$ cat config.mk
export PLATFORM = asap7
export DESIGN_NAME = shader_fade_sequencer
export DESIGN_NICKNAME = d
export VERILOG_FILES = /design/src/rtl/shader_pkg.sv /design/src/rtl/fade_scaler.sv /design/src/rtl/shader_fade_sequencer.sv
export SDC_FILE = /design/constraint.sdc
export NUM_CORES = 1
export LEC_CHECK = 0
export ABC_AREA = 1
export BUFFER_PORTS_ARGS = -buffer_cell BUFx2_ASAP7_75t_R
export CAP_MARGIN = 20
export CORE_ASPECT_RATIO = 1.4
export CORE_MARGIN = 0.5
export CORE_UTILIZATION = 54
export CORNER = BC
export CTS_CLUSTER_SIZE = 24
export DETAILED_ROUTE_END_ITERATION = 7
export PLACE_DENSITY = 0.89
export SLEW_MARGIN = 20
export SYNTH_ARGS = -nofsm -noshare
export SYNTH_HDL_FRONTEND = slang
export SYNTH_SLANG_ARGS = --single-unit
export TNS_END_PERCENT = 5
$ cat constraint.sdc
# times in ps, capacitances in fF
create_clock -name clk -period 350 [get_ports clk]
set_input_delay 17.5 -clock clk [delete_from_list [all_inputs] [get_ports clk]]
set_output_delay 17.5 -clock clk [all_outputs]
set_load 1 [all_outputs]
$ cat src/rtl/shader_pkg.sv
// rtl/shader_pkg.sv - shader IDs, sequencer state encoding and saturating fade helpers
package shader_pkg;

  localparam logic [3:0] SH_RADIAL   = 4'd2;
  localparam logic [3:0] SH_CHECKER  = 4'd3;
  localparam logic [3:0] SH_SINE     = 4'd4;
  localparam logic [3:0] SH_TRIANGLE = 4'd6;
  localparam logic [3:0] SH_ROTATE   = 4'd7;
  localparam logic [3:0] SH_CIRCLES  = 4'd8;
  localparam logic [3:0] SH_CONV     = 4'd9;

  localparam logic [1:0] ST_IDLE     = 2'd0;
  localparam logic [1:0] ST_FADE_OUT = 2'd1;
  localparam logic [1:0] ST_BLACK    = 2'd2;
  localparam logic [1:0] ST_FADE_IN  = 2'd3;

  localparam logic [7:0] FADE_MAX = 8'd255;

  // 9-bit arithmetic so the carry/borrow bit flags the clamp
  function automatic logic [7:0] fade_add(input logic [7:0] lvl, input logic [7:0] step);
    logic [8:0] sum;
    sum = {1'b0, lvl} + {1'b0, step};
    return sum[8] ? FADE_MAX : sum[7:0];
  endfunction

  function automatic logic [7:0] fade_sub(input logic [7:0] lvl, input logic [7:0] step);
    logic [8:0] diff;
    diff = {1'b0, lvl} - {1'b0, step};
    return diff[8] ? 8'd0 : diff[7:0];
  endfunction

endpackage

$ cat src/rtl/fade_scaler.sv
// rtl/fade_scaler.sv - two-stage RGB x fade multiplier; out = ch * (fade + 1) >> 8
module fade_scaler
  import shader_pkg::*;
(
  input  logic        clk,
  input  logic        rst_n,
  input  logic        valid_in,
  input  logic [23:0] rgb_in,
  input  logic [7:0]  fade_in,
  output logic        valid_out,
  output logic [23:0] rgb_out
);

  logic [23:0] rgb_s1_q, rgb_s1_d;
  logic        valid_s1_q, valid_s1_d;
  logic [7:0]  fade_s1_q, fade_s1_d;
  logic [23:0] rgb_out_q, rgb_out_d;
  logic        valid_out_q, valid_out_d;

  // fade + 1 makes full brightness an exact pass-through (ch * 256 >> 8)
  function automatic logic [7:0] scale_ch(input logic [7:0] ch, input logic [7:0] fade);
    logic [15:0] prod;
    prod = {8'd0, ch} * ({8'd0, fade} + 16'd1);
    return prod[15:8];
  endfunction

  always_comb begin
    rgb_s1_d    = rgb_in;
    valid_s1_d  = valid_in;
    fade_s1_d   = fade_in;
    valid_out_d = valid_s1_q;
    rgb_out_d   = {scale_ch(rgb_s1_q[23:16], fade_s1_q),
                   scale_ch(rgb_s1_q[15:8],  fade_s1_q),
                   scale_ch(rgb_s1_q[7:0],   fade_s1_q)};
  end

  always_ff @(posedge clk or negedge rst_n) begin
    if (!rst_n) begin
      rgb_s1_q    <= '0;
      valid_s1_q  <= 1'b0;
      fade_s1_q   <= FADE_MAX;
      rgb_out_q   <= '0;
      valid_out_q <= 1'b0;
    end else begin
      rgb_s1_q    <= rgb_s1_d;
      valid_s1_q  <= valid_s1_d;
      fade_s1_q   <= fade_s1_d;
      rgb_out_q   <= rgb_out_d;
      valid_out_q <= valid_out_d;
    end
  end

  assign valid_out = valid_out_q;
  assign rgb_out   = rgb_out_q;

endmodule

$ cat src/rtl/shader_fade_sequencer.sv
// rtl/shader_fade_sequencer.sv - frame-synchronous shader/kernel commit with fade-out/black/fade-in
// SHADER_FADE_EN enables the fade sequence; without it selections commit directly at frame_start.
module shader_fade_sequencer
  import shader_pkg::*;
#(
  parameter int unsigned FADE_STEP    = 16,
  parameter int unsigned HOLD_FRAMES  = 1,
  parameter logic [3:0]  RESET_SHADER = SH_TRIANGLE
) (
  input  logic        clk,
  input  logic        rst_n,
  input  logic [3:0]  req_shader,
  input  logic [1:0]  req_kernel,
  input  logic        frame_start,
  input  logic        pix_valid_in,
  input  logic [23:0] pix_rgb_in,
  output logic [3:0]  active_shader,
  output logic [1:0]  active_kernel,
  output logic [7:0]  fade_level,
  output logic        busy,
  output logic        pix_valid_out,
  output logic [23:0] pix_rgb_out
);

`ifdef SHADER_FADE_EN
  localparam bit FADE_EN = 1'b1;
`else
  localparam bit FADE_EN = 1'b0;
`endif

  localparam logic [7:0] STEP8 = FADE_STEP[7:0];
  localparam logic [7:0] HOLD8 = HOLD_FRAMES[7:0];

  logic [1:0] state_q, state_d;
  logic [5:0] active_q, active_d;
  logic [7:0] fade_q, fade_d;
  logic [7:0] hold_q, hold_d;
  logic [5:0] pending;
  logic [7:0] fade_dn, fade_up;

  assign pending = {req_shader, req_kernel};

  always_comb begin
    state_d  = state_q;
    active_d = active_q;
    fade_d   = fade_q;
    hold_d   = hold_q;
    fade_dn  = fade_sub(fade_q, STEP8);
    fade_up  = fade_add(fade_q, STEP8);
    if (frame_start) begin
      if (!FADE_EN) begin
        if (pending != active_q) active_d = pending;
      end else begin
        case (state_q)
          ST_IDLE: begin
            if (pending != active_q) begin
              state_d = ST_FADE_OUT;
              fade_d  = fade_dn;
            end
          end
          ST_FADE_OUT: begin
            if (pending == active_q) begin
              state_d = ST_FADE_IN;
              fade_d  = fade_up;
            end else begin
              fade_d = fade_dn;
              if (fade_dn == 8'd0) begin
                state_d = ST_BLACK;
                hold_d  = HOLD8;
              end
            end
          end
          ST_BLACK: begin
            hold_d = hold_q - 8'd1;
            // commit the latest request so retargets during the fade win
            if (hold_q == 8'd1) begin
              active_d = pending;
              state_d  = ST_FADE_IN;
            end
          end
          default: begin
            if (pending != active_q) begin
              state_d = ST_FADE_OUT;
              fade_d  = fade_dn;
            end else begin
              fade_d = fade_up;
              if (fade_up == FADE_MAX) state_d = ST_IDLE;
            end
          end
        endcase
      end
    end
  end

  always_ff @(posedge clk or negedge rst_n) begin
    if (!rst_n) begin
      state_q  <= ST_IDLE;
      active_q <= {RESET_SHADER, 2'd0};
      fade_q   <= FADE_MAX;
      hold_q   <= 8'd0;
    end else begin
      state_q  <= state_d;
      active_q <= active_d;
      fade_q   <= fade_d;
      hold_q   <= hold_d;
    end
  end

  assign active_shader = active_q[5:2];
  assign active_kernel = active_q[1:0];
  assign fade_level    = fade_q;
  assign busy          = (state_q != ST_IDLE);

  fade_scaler u_fade_scaler (
    .clk       (clk),
    .rst_n     (rst_n),
    .valid_in  (pix_valid_in),
    .rgb_in    (pix_rgb_in),
    .fade_in   (fade_q),
    .valid_out (pix_valid_out),
    .rgb_out   (pix_rgb_out)
  );

endmodule

==> key figures, run 1 <==
Logic synthesis
  • List of most frequent post-synthesis cells: INVx1 (57), DFFASRHQNx1 (56), NAND2x1 (13)
  • Synth top area cells: DFFASRHQNx1 (76%), INVx1 (8.9%), NAND2x1 (4.1%), XOR2x2 (3.4%), OAI21x1 (2.5%)
  • Synthesized cell area: 28.0 um^2
  • Top_reg_cell synth: DFFASRHQNx1
  • Count of unique library cells instantiated by Yosys: 13
  • Main combinational cell family by area after synthesis: buffers and inverters
  • Flops & latches, synth: 56
  • Post-synthesis sequential area ratio: 0.757
  • Area share of fa/ha/maj cells after synthesis: 0
  • Largest area contributor in the netlist: DFFASRHQNx1
  • Mean post-synth cell area: 0.181 um^2
  • Compound-Gate Fraction of Synth Area: 0.0291
  • Cells after Synth: 155
  • Synth warn: 1
  • Simple-gate share of the synthesized area: 0.0598
  • Xor/xnor share of the synthesized area: 0.0343
  • Synth top area share: 0.757
  • Cell with the most instances after synthesis: INVx1
  • Async SR Flop Fraction: 1.00

Route
  • DR DRC count: 0
  • Iter 0 DRT Violations: 20
  • Via density: about 4.5
  • Post-Route WL: ~490 um
  • Drt pass-1 iters: 2
  • Vias: 1960
  • Drt wl/cell: around 1.1 um
  • Remaining antenna violation count after routing: 0

Power
  • Logic pwr share: 0.207
  • Static leakage: around 0.018 uW
  • Sequential power share: 0.523
  • Cell-internal power: 281 uW
  • Switching share of power: 0.295
  • VDD IR max: 0.00328 V
  • Pwr Total: 399 uW
  • Clk pwr share: 0.269
  • Power Density: between 9000 and 10000 mW/mm^2
  • Switch Pwr: 118 uW

GRT
  • Grt total ovfl: 0
  • Busiest grt layer: M3
  • Global-route wire length before repair: 827 um
  • M3 usage in global routing: 0.237
  • Number of global-route vias before repair: 1985
  • Largest net degree at the start of global routing: 57
  • GR Util M2: 0.183
  • M4 Use GR: 0.0307
  • Gr usage total: 0.100

Clock tree
  • Clk slew on worst S/H paths: between 30 and 40 ps
  • Clock Latency Late Sink: 43 ps
  • Number of clock sinks: 56
  • Post-CTS Resized: 0
  • CTS Buf Count: 5
  • CTS Hold Bufs: 92
  • CTS Root Buffer Type: BUFx2
  • Clock Path Buffers: 2
  • CTS tree: done
  • CTS H-Tree Depth: 2
  • Post-CTS setup buffers: 0

STA
  • Fin crit share: 0.488
  • Final Hold Fails: 0
  • Setup TNS: 0 ps
  • Hold Slack: slightly above 1 ps
  • Max Slew Vio Count: 0
  • Slew @ Worst Pin: 182 ps
  • Fmax: 5.86 GHz
  • Rel. slew slack: 0.431
  • Endpoints failing setup: 0
  • Post-route minimum period: about 170 ps
  • RSZ-0062 raised after global routing: false
  • Final setup skew: ~4.7 ps

Setup path
  • Nature of the critical path endpoint: flop
  • Buf/Inv on CP: 2
  • Worst setup path class: flop to flop
  • CP top delay family: flip-flops
  • Data arrival, critical path: 204 ps
  • Reg2Reg Depth: 7
  • Worst Path Max Fanout: 6
  • Worst r2r src: active_q[5]$_DFFE_PN0P_
  • Startpoint types: flop
  • Most Frequent Cell on Critical Path: NAND2x1
  • Slowest cell delay on critical path: about 52 ps
  • WP data required: 383 ps
  • Reg2Reg Capture Point: active_q[2]$_DFFE_PN0P_
  • Reg2reg setup slack: 179 ps
  • CP max-delay cell: DFFASRHQNx1
  • Crit path cell chain: XOR2x2 -> NAND2x1 -> INVx1 -> AOI21x1 -> NAND2x1 -> NAND2x1 -> BUFx2

Final layout
  • Inserted Diodes: 0
  • Final core occ: 0.868
  • Fraction of layout instances using a drive strength above 1: 0.462
  • Final Net Count: between 400 and 500
  • # fillers: 197
  • Area delta synth->final: 56.8%

Die
  • Die W: 7.09 um
  • Core box area: 50.6 um^2
  • Die ar.: 67.5 um^2
  • Initial core utilization: 0.554
  • # rows: 31
  • IO Count: 74
  • Die height: around 9.5 um

Worst hold path
  • Hold Crit Class: input port to asynchronous set/reset pin

Placed design
  • Routability cong.: 0.503
  • DPL Wire Length: 285 um
  • PortBufs: 64

Job
  • Max Cap Viol: 0

Outcome
  • Status: complete, no violations
placed cells by master, fill, tap and decap left out, drive strengths merged:
cell | synthesis | final
AOI21 | 1 | 1
BUF | 9 | 162
DFFASRHQN | 56 | 56
INV | 58 | 59
NAND2 | 15 | 15
NOR2 | 1 | 1
NOR3 | 1 | 1
OAI21 | 6 | 6
TIEHI | 1 | 64
TIELO | 1 | 1
XOR2 | 6 | 6
worst max-delay path by stage:
stage / to / start / cells past startpoint
finish: active_q[2]$_DFFE_PN0P_ / active_q[5]$_DFFE_PN0P_ / 7
global route: active_q[1]$_DFFE_PN0P_ / active_q[5]$_DFFE_PN0P_ / 7
CTS: active_q[2]$_DFFE_PN0P_ / active_q[1]$_DFFE_PN0P_ / 7
detailed placement: active_q[2]$_DFFE_PN0P_ / active_q[1]$_DFFE_PN0P_ / 6
global placement: active_q[5]$_DFFE_PN0P_ / active_q[1]$_DFFE_PN0P_ / 6
floorplan: active_q[0]$_DFFE_PN0P_ / active_q[3]$_DFFE_PN1P_ / 6
worst register-to-register path, stage by stage (launching register included):
cell,delay (ps)
DFFASRHQNx1,52
XOR2x2,24
NAND2x1,14
INVx1,10
AOI21x1,26
NAND2x1,13
NAND2x1,10
BUFx2,14
flip-flops by register name, indices dropped and copies added, names as in the netlist:
signal	cells
u_fade_scaler.valid_out_d	1
u_fade_scaler.rgb_s1_q	24
u_fade_scaler.valid_out	1
active_q	6
u_fade_scaler.rgb_out	24
layout make-up:
cell class,count,area (um^2),area share
Sequential cell,56,21.2,0.483
Timing Repair Buffer,156,11.4,0.259
Multi-Input combinational cell,30,3.46,0.0786
Tie cell,65,2.84,0.0647
Inverter,58,2.61,0.0594
Tap cell,62,1.81,0.0411
Clock buffer,6,0.539,0.0123
Clock inverter,1,0.102,0.00232
per-layer routing:
| layer | part of all wire | wire length, um |
|---|---|---|
| M2 | 0.29 | 141 |
| M3 | 0.58 | 282 |
| M4 | 0.072 | 35 |
| M5 | 0.057 | 28 |
| M6 | 0 | 0 |
| M7 | 0 | 0 |
power by group through the flow:
| stage | Clock, uW | Combinational [uW] | Sequential, uW |
|---|---|---|---|
| after floorplan | 0 | 34.6 | 213 |
| after global placement | 0 | 56.4 | 214 |
| after detailed placement | 0 | 57.4 | 214 |
| after CTS | 108 | 81.0 | 209 |
| after global routing | 112 | 86.7 | 209 |
| final | 107 | 82.6 | 209 |
metrics by stage:
stage	worst slack, ps	cells	instance area (um^2)
2_1_floorplan	206	218	30.8
3_3_place_gp	202	335	36.6
3_5_place_dp	198	335	36.6
4_1_cts	183	434	44.0
5_1_grt	178	434	44.0
6_report	179	434	44.0
logic make-up (layout without fill, tap and decap cells):
logic type,after synthesis,after routing
compound gates,7,7
xor+xnor,6,6
buf+inv,67,221
flops,56,56
other cells,2,65
simple gates,17,17
Power figures use the tool's default switching activity.
==> run 2: changes to the inputs <==
--- a/config.mk
+++ b/config.mk
@@ -5,16 +5,16 @@
 export SDC_FILE = /design/constraint.sdc
 export NUM_CORES = 1
 export LEC_CHECK = 0
-export ABC_AREA = 1
+export ABC_AREA = 0
 export BUFFER_PORTS_ARGS = -buffer_cell BUFx2_ASAP7_75t_R
 export CAP_MARGIN = 20
 export CORE_ASPECT_RATIO = 1.4
 export CORE_MARGIN = 0.5
-export CORE_UTILIZATION = 54
+export CORE_UTILIZATION = 45
 export CORNER = BC
 export CTS_CLUSTER_SIZE = 24
 export DETAILED_ROUTE_END_ITERATION = 7
-export PLACE_DENSITY = 0.89
+export PLACE_DENSITY = 0.81
 export SLEW_MARGIN = 20
 export SYNTH_ARGS = -nofsm -noshare
 export SYNTH_HDL_FRONTEND = slang
==> constraint.sdc (replaced) <==
# times in ps, capacitances in fF
create_clock -name clk -period 140 [get_ports clk]
set_input_delay 7 -clock clk [delete_from_list [all_inputs] [get_ports clk]]
set_output_delay 7 -clock clk [all_outputs]
set_load 1 [all_outputs]
==> run 2 against run 1 <==
Effect of this change:
- sequential share of layout area is 0.57 points lower
- highest routed layer unchanged
- critical endpoint is now active_kernel[1]
- worst setup slack worse by 170 ps
- critical path type is now flop to primary output
- largest cell class unchanged
- non-clock buffer count is 36 higher
==> key figures, run 2 <==
Outcome
  • Status: complete, no violations (unchanged)

Logic synthesis
  • Largest area contributor in the netlist: DFFASRHQNx1 (unchanged)
  • Flops & latches, synth: 56 (unchanged)
  • Main combinational cell family by area after synthesis: buffers and inverters (unchanged)
  • Cells after Synth: 139 (was 155)
  • Async SR Flop Fraction: 1.00 (unchanged)
  • Simple-gate share of the synthesized area: 0.0203 (was 0.0598)
  • Post-synthesis sequential area ratio: 0.823 (was 0.757)
  • Xor/xnor share of the synthesized area: 0 (was 0.0343)
  • Area share of fa/ha/maj cells after synthesis: 0 (unchanged)
  • Synth top area cells: DFFASRHQNx1 (82%), INVx1 (10%), BUFx2 (2.5%), OA21x2 (1.2%), NAND2x1 (1.0%) (was DFFASRHQNx1 (76%), INVx1 (8.9%), NAND2x1 (4.1%), XOR2x2 (3.4%), OAI21x1 (2.5%))
  • Cell with the most instances after synthesis: INVx1 (unchanged)
  • List of most frequent post-synthesis cells: INVx1 (59), DFFASRHQNx1 (56), BUFx2 (9) (was INVx1 (57), DFFASRHQNx1 (56), NAND2x1 (13))
  • Synth warn: 1 (unchanged)
  • Count of unique library cells instantiated by Yosys: 11 (was 13)
  • Top_reg_cell synth: DFFASRHQNx1 (unchanged)
  • Synth top area share: 0.823 (was 0.757)
  • Synthesized cell area: 25.8 um^2 (was 28.0 um^2)
  • Mean post-synth cell area: 0.186 um^2 (was 0.181 um^2)
  • Compound-Gate Fraction of Synth Area: 0.0226 (was 0.0291)

Die
  • Core box area: 56.3 um^2 (was 50.6 um^2)
  • # rows: 33 (was 31)
  • Die W: 7.40 um (was 7.09 um)
  • Die height: 9.96 um (was 9.53 um)
  • Die ar.: 73.7 um^2 (was 67.5 um^2)
  • Initial core utilization: 0.458 (was 0.554)
  • IO Count: 74 (unchanged)

Setup path
  • Reg2Reg Depth: 3 (was 7)
  • Data arrival, critical path: 120 ps (was 204 ps)
  • WP data required: 133 ps (was 383 ps)
  • Startpoint types: flop (unchanged)
  • Reg2Reg Capture Point: active_q[1]$_DFFE_PN0P_ (was active_q[2]$_DFFE_PN0P_)
  • Worst setup path class: flop to primary output (was flop to flop)
  • Worst r2r src: active_q[1]$_DFFE_PN0P_ (was active_q[5]$_DFFE_PN0P_)
  • CP max-delay cell: DFFASRHQNx1 (unchanged)
  • Nature of the critical path endpoint: primary output (was flop)
  • Reg2reg setup slack: 36 ps (was 179 ps)
  • Slowest cell delay on critical path: 54 ps (was 52 ps)
  • Crit path cell chain: INVx1 -> BUFx2 (was XOR2x2 -> NAND2x1 -> INVx1 -> AOI21x1 -> NAND2x1 -> NAND2x1 -> BUFx2)
  • Worst Path Max Fanout: 2 (was 6)

STA
  • Endpoints failing setup: 0 (unchanged)
  • RSZ-0062 raised after global routing: false (unchanged)
  • Rel. slew slack: 0.845 (was 0.431)
  • Fmax: 7.85 GHz
  • Fin crit share: 0.910
  • Slew @ Worst Pin: 49.7 ps (was 182 ps)
  • Post-route minimum period: 127 ps
  • Final Hold Fails: 0 (unchanged)
  • Setup TNS: 0 ps (unchanged)
  • Max Slew Vio Count: 0 (unchanged)
  • Final setup skew: 4.29 ps (was 4.74 ps)

Power
  • Switch Pwr: 270 uW (was 118 uW)
  • Logic pwr share: 0.191 (was 0.207)
  • Cell-internal power: 727 uW (was 281 uW)
  • Switching share of power: 0.271 (was 0.295)
  • Static leakage: 0.0175 uW (was 0.0176 uW)
  • Sequential power share: 0.522 (was 0.523)
  • VDD IR max: 0.00574 V (was 0.00328 V)
  • Clk pwr share: 0.287 (was 0.269)
  • Power Density: 22400 mW/mm^2 (was 9070 mW/mm^2)

Route
  • DR DRC count: 0 (unchanged)
  • Drt pass-1 iters: 2 (unchanged)
  • Vias: 2102 (was 1960)
  • Drt wl/cell: 1.34 um (was 1.12 um)
  • Remaining antenna violation count after routing: 0 (unchanged)
  • Iter 0 DRT Violations: 38 (was 20)
  • Via density: 4.60 (was 4.52)
  • Post-Route WL: 612 um (was 487 um)

Placed design
  • DPL Wire Length: 256 um (was 285 um)
  • Placed Cells: 324 (was 335)
  • PortBufs: 64 (unchanged)
  • Routability cong.: 0.516 (was 0.503)
  • Placed inst area: 34.6 um^2 (was 36.6 um^2)

Clock tree
  • Clk slew on worst S/H paths: 34 ps (about the same)
  • CTS H-Tree Depth: 2 (unchanged)
  • CTS tree: done (unchanged)
  • Clock Path Buffers: 2 (unchanged)
  • CTS Buf Count: 5 (unchanged)
  • Clock Latency Late Sink: 42 ps (was 43 ps)
  • Number of clock sinks: 56 (unchanged)
  • Post-CTS setup buffers: 0 (unchanged)
  • CTS Root Buffer Type: BUFx2 (unchanged)

Final layout
  • Final Net Count: 425 (was 406)
  • Final instance area: 44.5 um^2 (was 44.0 um^2)
  • Inserted Diodes: 0 (unchanged)
  • Commonest non-fill, non-tap cell in the layout: BUFx2 (unchanged)
  • Area delta synth->final: 72.4% (was 56.8%)
  • Post-route insts no fill: 457 (was 434)
  • Commonest cells after routing, fill and taps aside: BUFx2 (195), TIEHIx1 (64), INVx1 (59), DFFASRHQNx1 (56) (was BUFx2 (161), TIEHIx1 (64), INVx1 (57), DFFASRHQNx1 (56), NAND2x1 (13))
  • Fraction of layout instances using a drive strength above 1: 0.519 (was 0.462)

GRT
  • Global-route wire length before repair: 819 um (was 827 um)
  • Gr usage total: 0.0916 (was 0.100)
  • Largest net degree at the start of global routing: 25 (was 57)
  • Grt total ovfl: 0 (unchanged)
  • Number of global-route vias before repair: 1989 (was 1985)

Worst hold path
  • Hold Crit Class: input port to asynchronous set/reset pin (unchanged)

Job
  • Max Cap Viol: 0 (unchanged)
[run 2: cell count changes after synthesis, sizes merged]
cell   delta
AO21      +3
AOI21     -1
BUF       +1
INV       +1
NAND2    -12
NOR2      +2
NOR3      -1
OA21      +3
OAI21     -6
XOR2      -6
[run 2: power by group through the flow]
stage / clock network (uW) / registers [uW] / logic [uW]
after global placement: 0 / 532 / 101
after CTS: 284 / 519 / 166
after floorplan: 0 / 532 / 50.2
after detailed placement: 0 / 533 / 102
after global routing: 301 / 522 / 199
final: 286 / 520 / 191
[run 2: worst max-delay path, delay by kind of cell, from the launching register on]
family | cells | cell delay [ps]
DFF | 1 | 54
buffers and inverters | 2 | 24
[run 2: logic make-up after synthesis]
group | after synthesis
buffers and inverters | 69
and+or+nand+nor | 6
AOI/OAI and AO/OA | 6
DFF | 56
other | 2
[run 2: per-stage QoR]
step	power [uW]	worst slack, ps	util	hold slack (ps)
2_1_floorplan	582	63.4	-	-18.8
3_3_place_gp	633	61.0	0.614	8.08
3_5_place_dp	635	60.0	0.614	8.10
4_1_cts	968	17.0	0.758	-15.5
5_1_grt	1020	10.4	0.790	7.04
6_report	997	12.5	0.790	6.76
[run 2: area by class of cell]
cell class                 instances  area (um^2)
clock buffer                       7        0.714
fill                             241         11.8
inverter                          59         2.58
multi-input combinational         12         1.11
sequential                        56         21.2
tap                               66         1.92
tie                               65         2.84
timing repair buffer             192         14.1
[run 2: timing repair]
action                                 in CTS  in global routing
gates resized for setup                     0                  0
endpoints found under the hold margin      70                 13
hold buffers                              101                 25
[run 2: layer usage]
layer / vias to the layer above / GRT usage / wire (um)
M6: 0 / 0 / 0
M7: - / 0 / 0
M1: 789 / - / -
M3: 180 / 0.211 / 346
M5: 0 / 0.0388 / 24
M4: 40 / 0.0282 / 66
M2: 1093 / 0.167 / 173
[run 2: worst max-delay path by stage]
stage                            start                       to  slack [ps]  cells past startpoint
3_5_place_dp   active_q[1]$_DFFE_PN0P_  active_q[1]$_DFFE_PN0P_          60                      2
5_1_grt        active_q[1]$_DFFE_PN0P_         active_kernel[1]          10                      2
2_1_floorplan  active_q[2]$_DFFE_PN0P_  active_q[2]$_DFFE_PN0P_          63                      2
3_3_place_gp   active_q[4]$_DFFE_PN1P_  active_q[4]$_DFFE_PN1P_          61                      2
4_1_cts        active_q[1]$_DFFE_PN0P_         active_kernel[1]          17                      2
6_report       active_q[1]$_DFFE_PN0P_         active_kernel[1]          13                      2
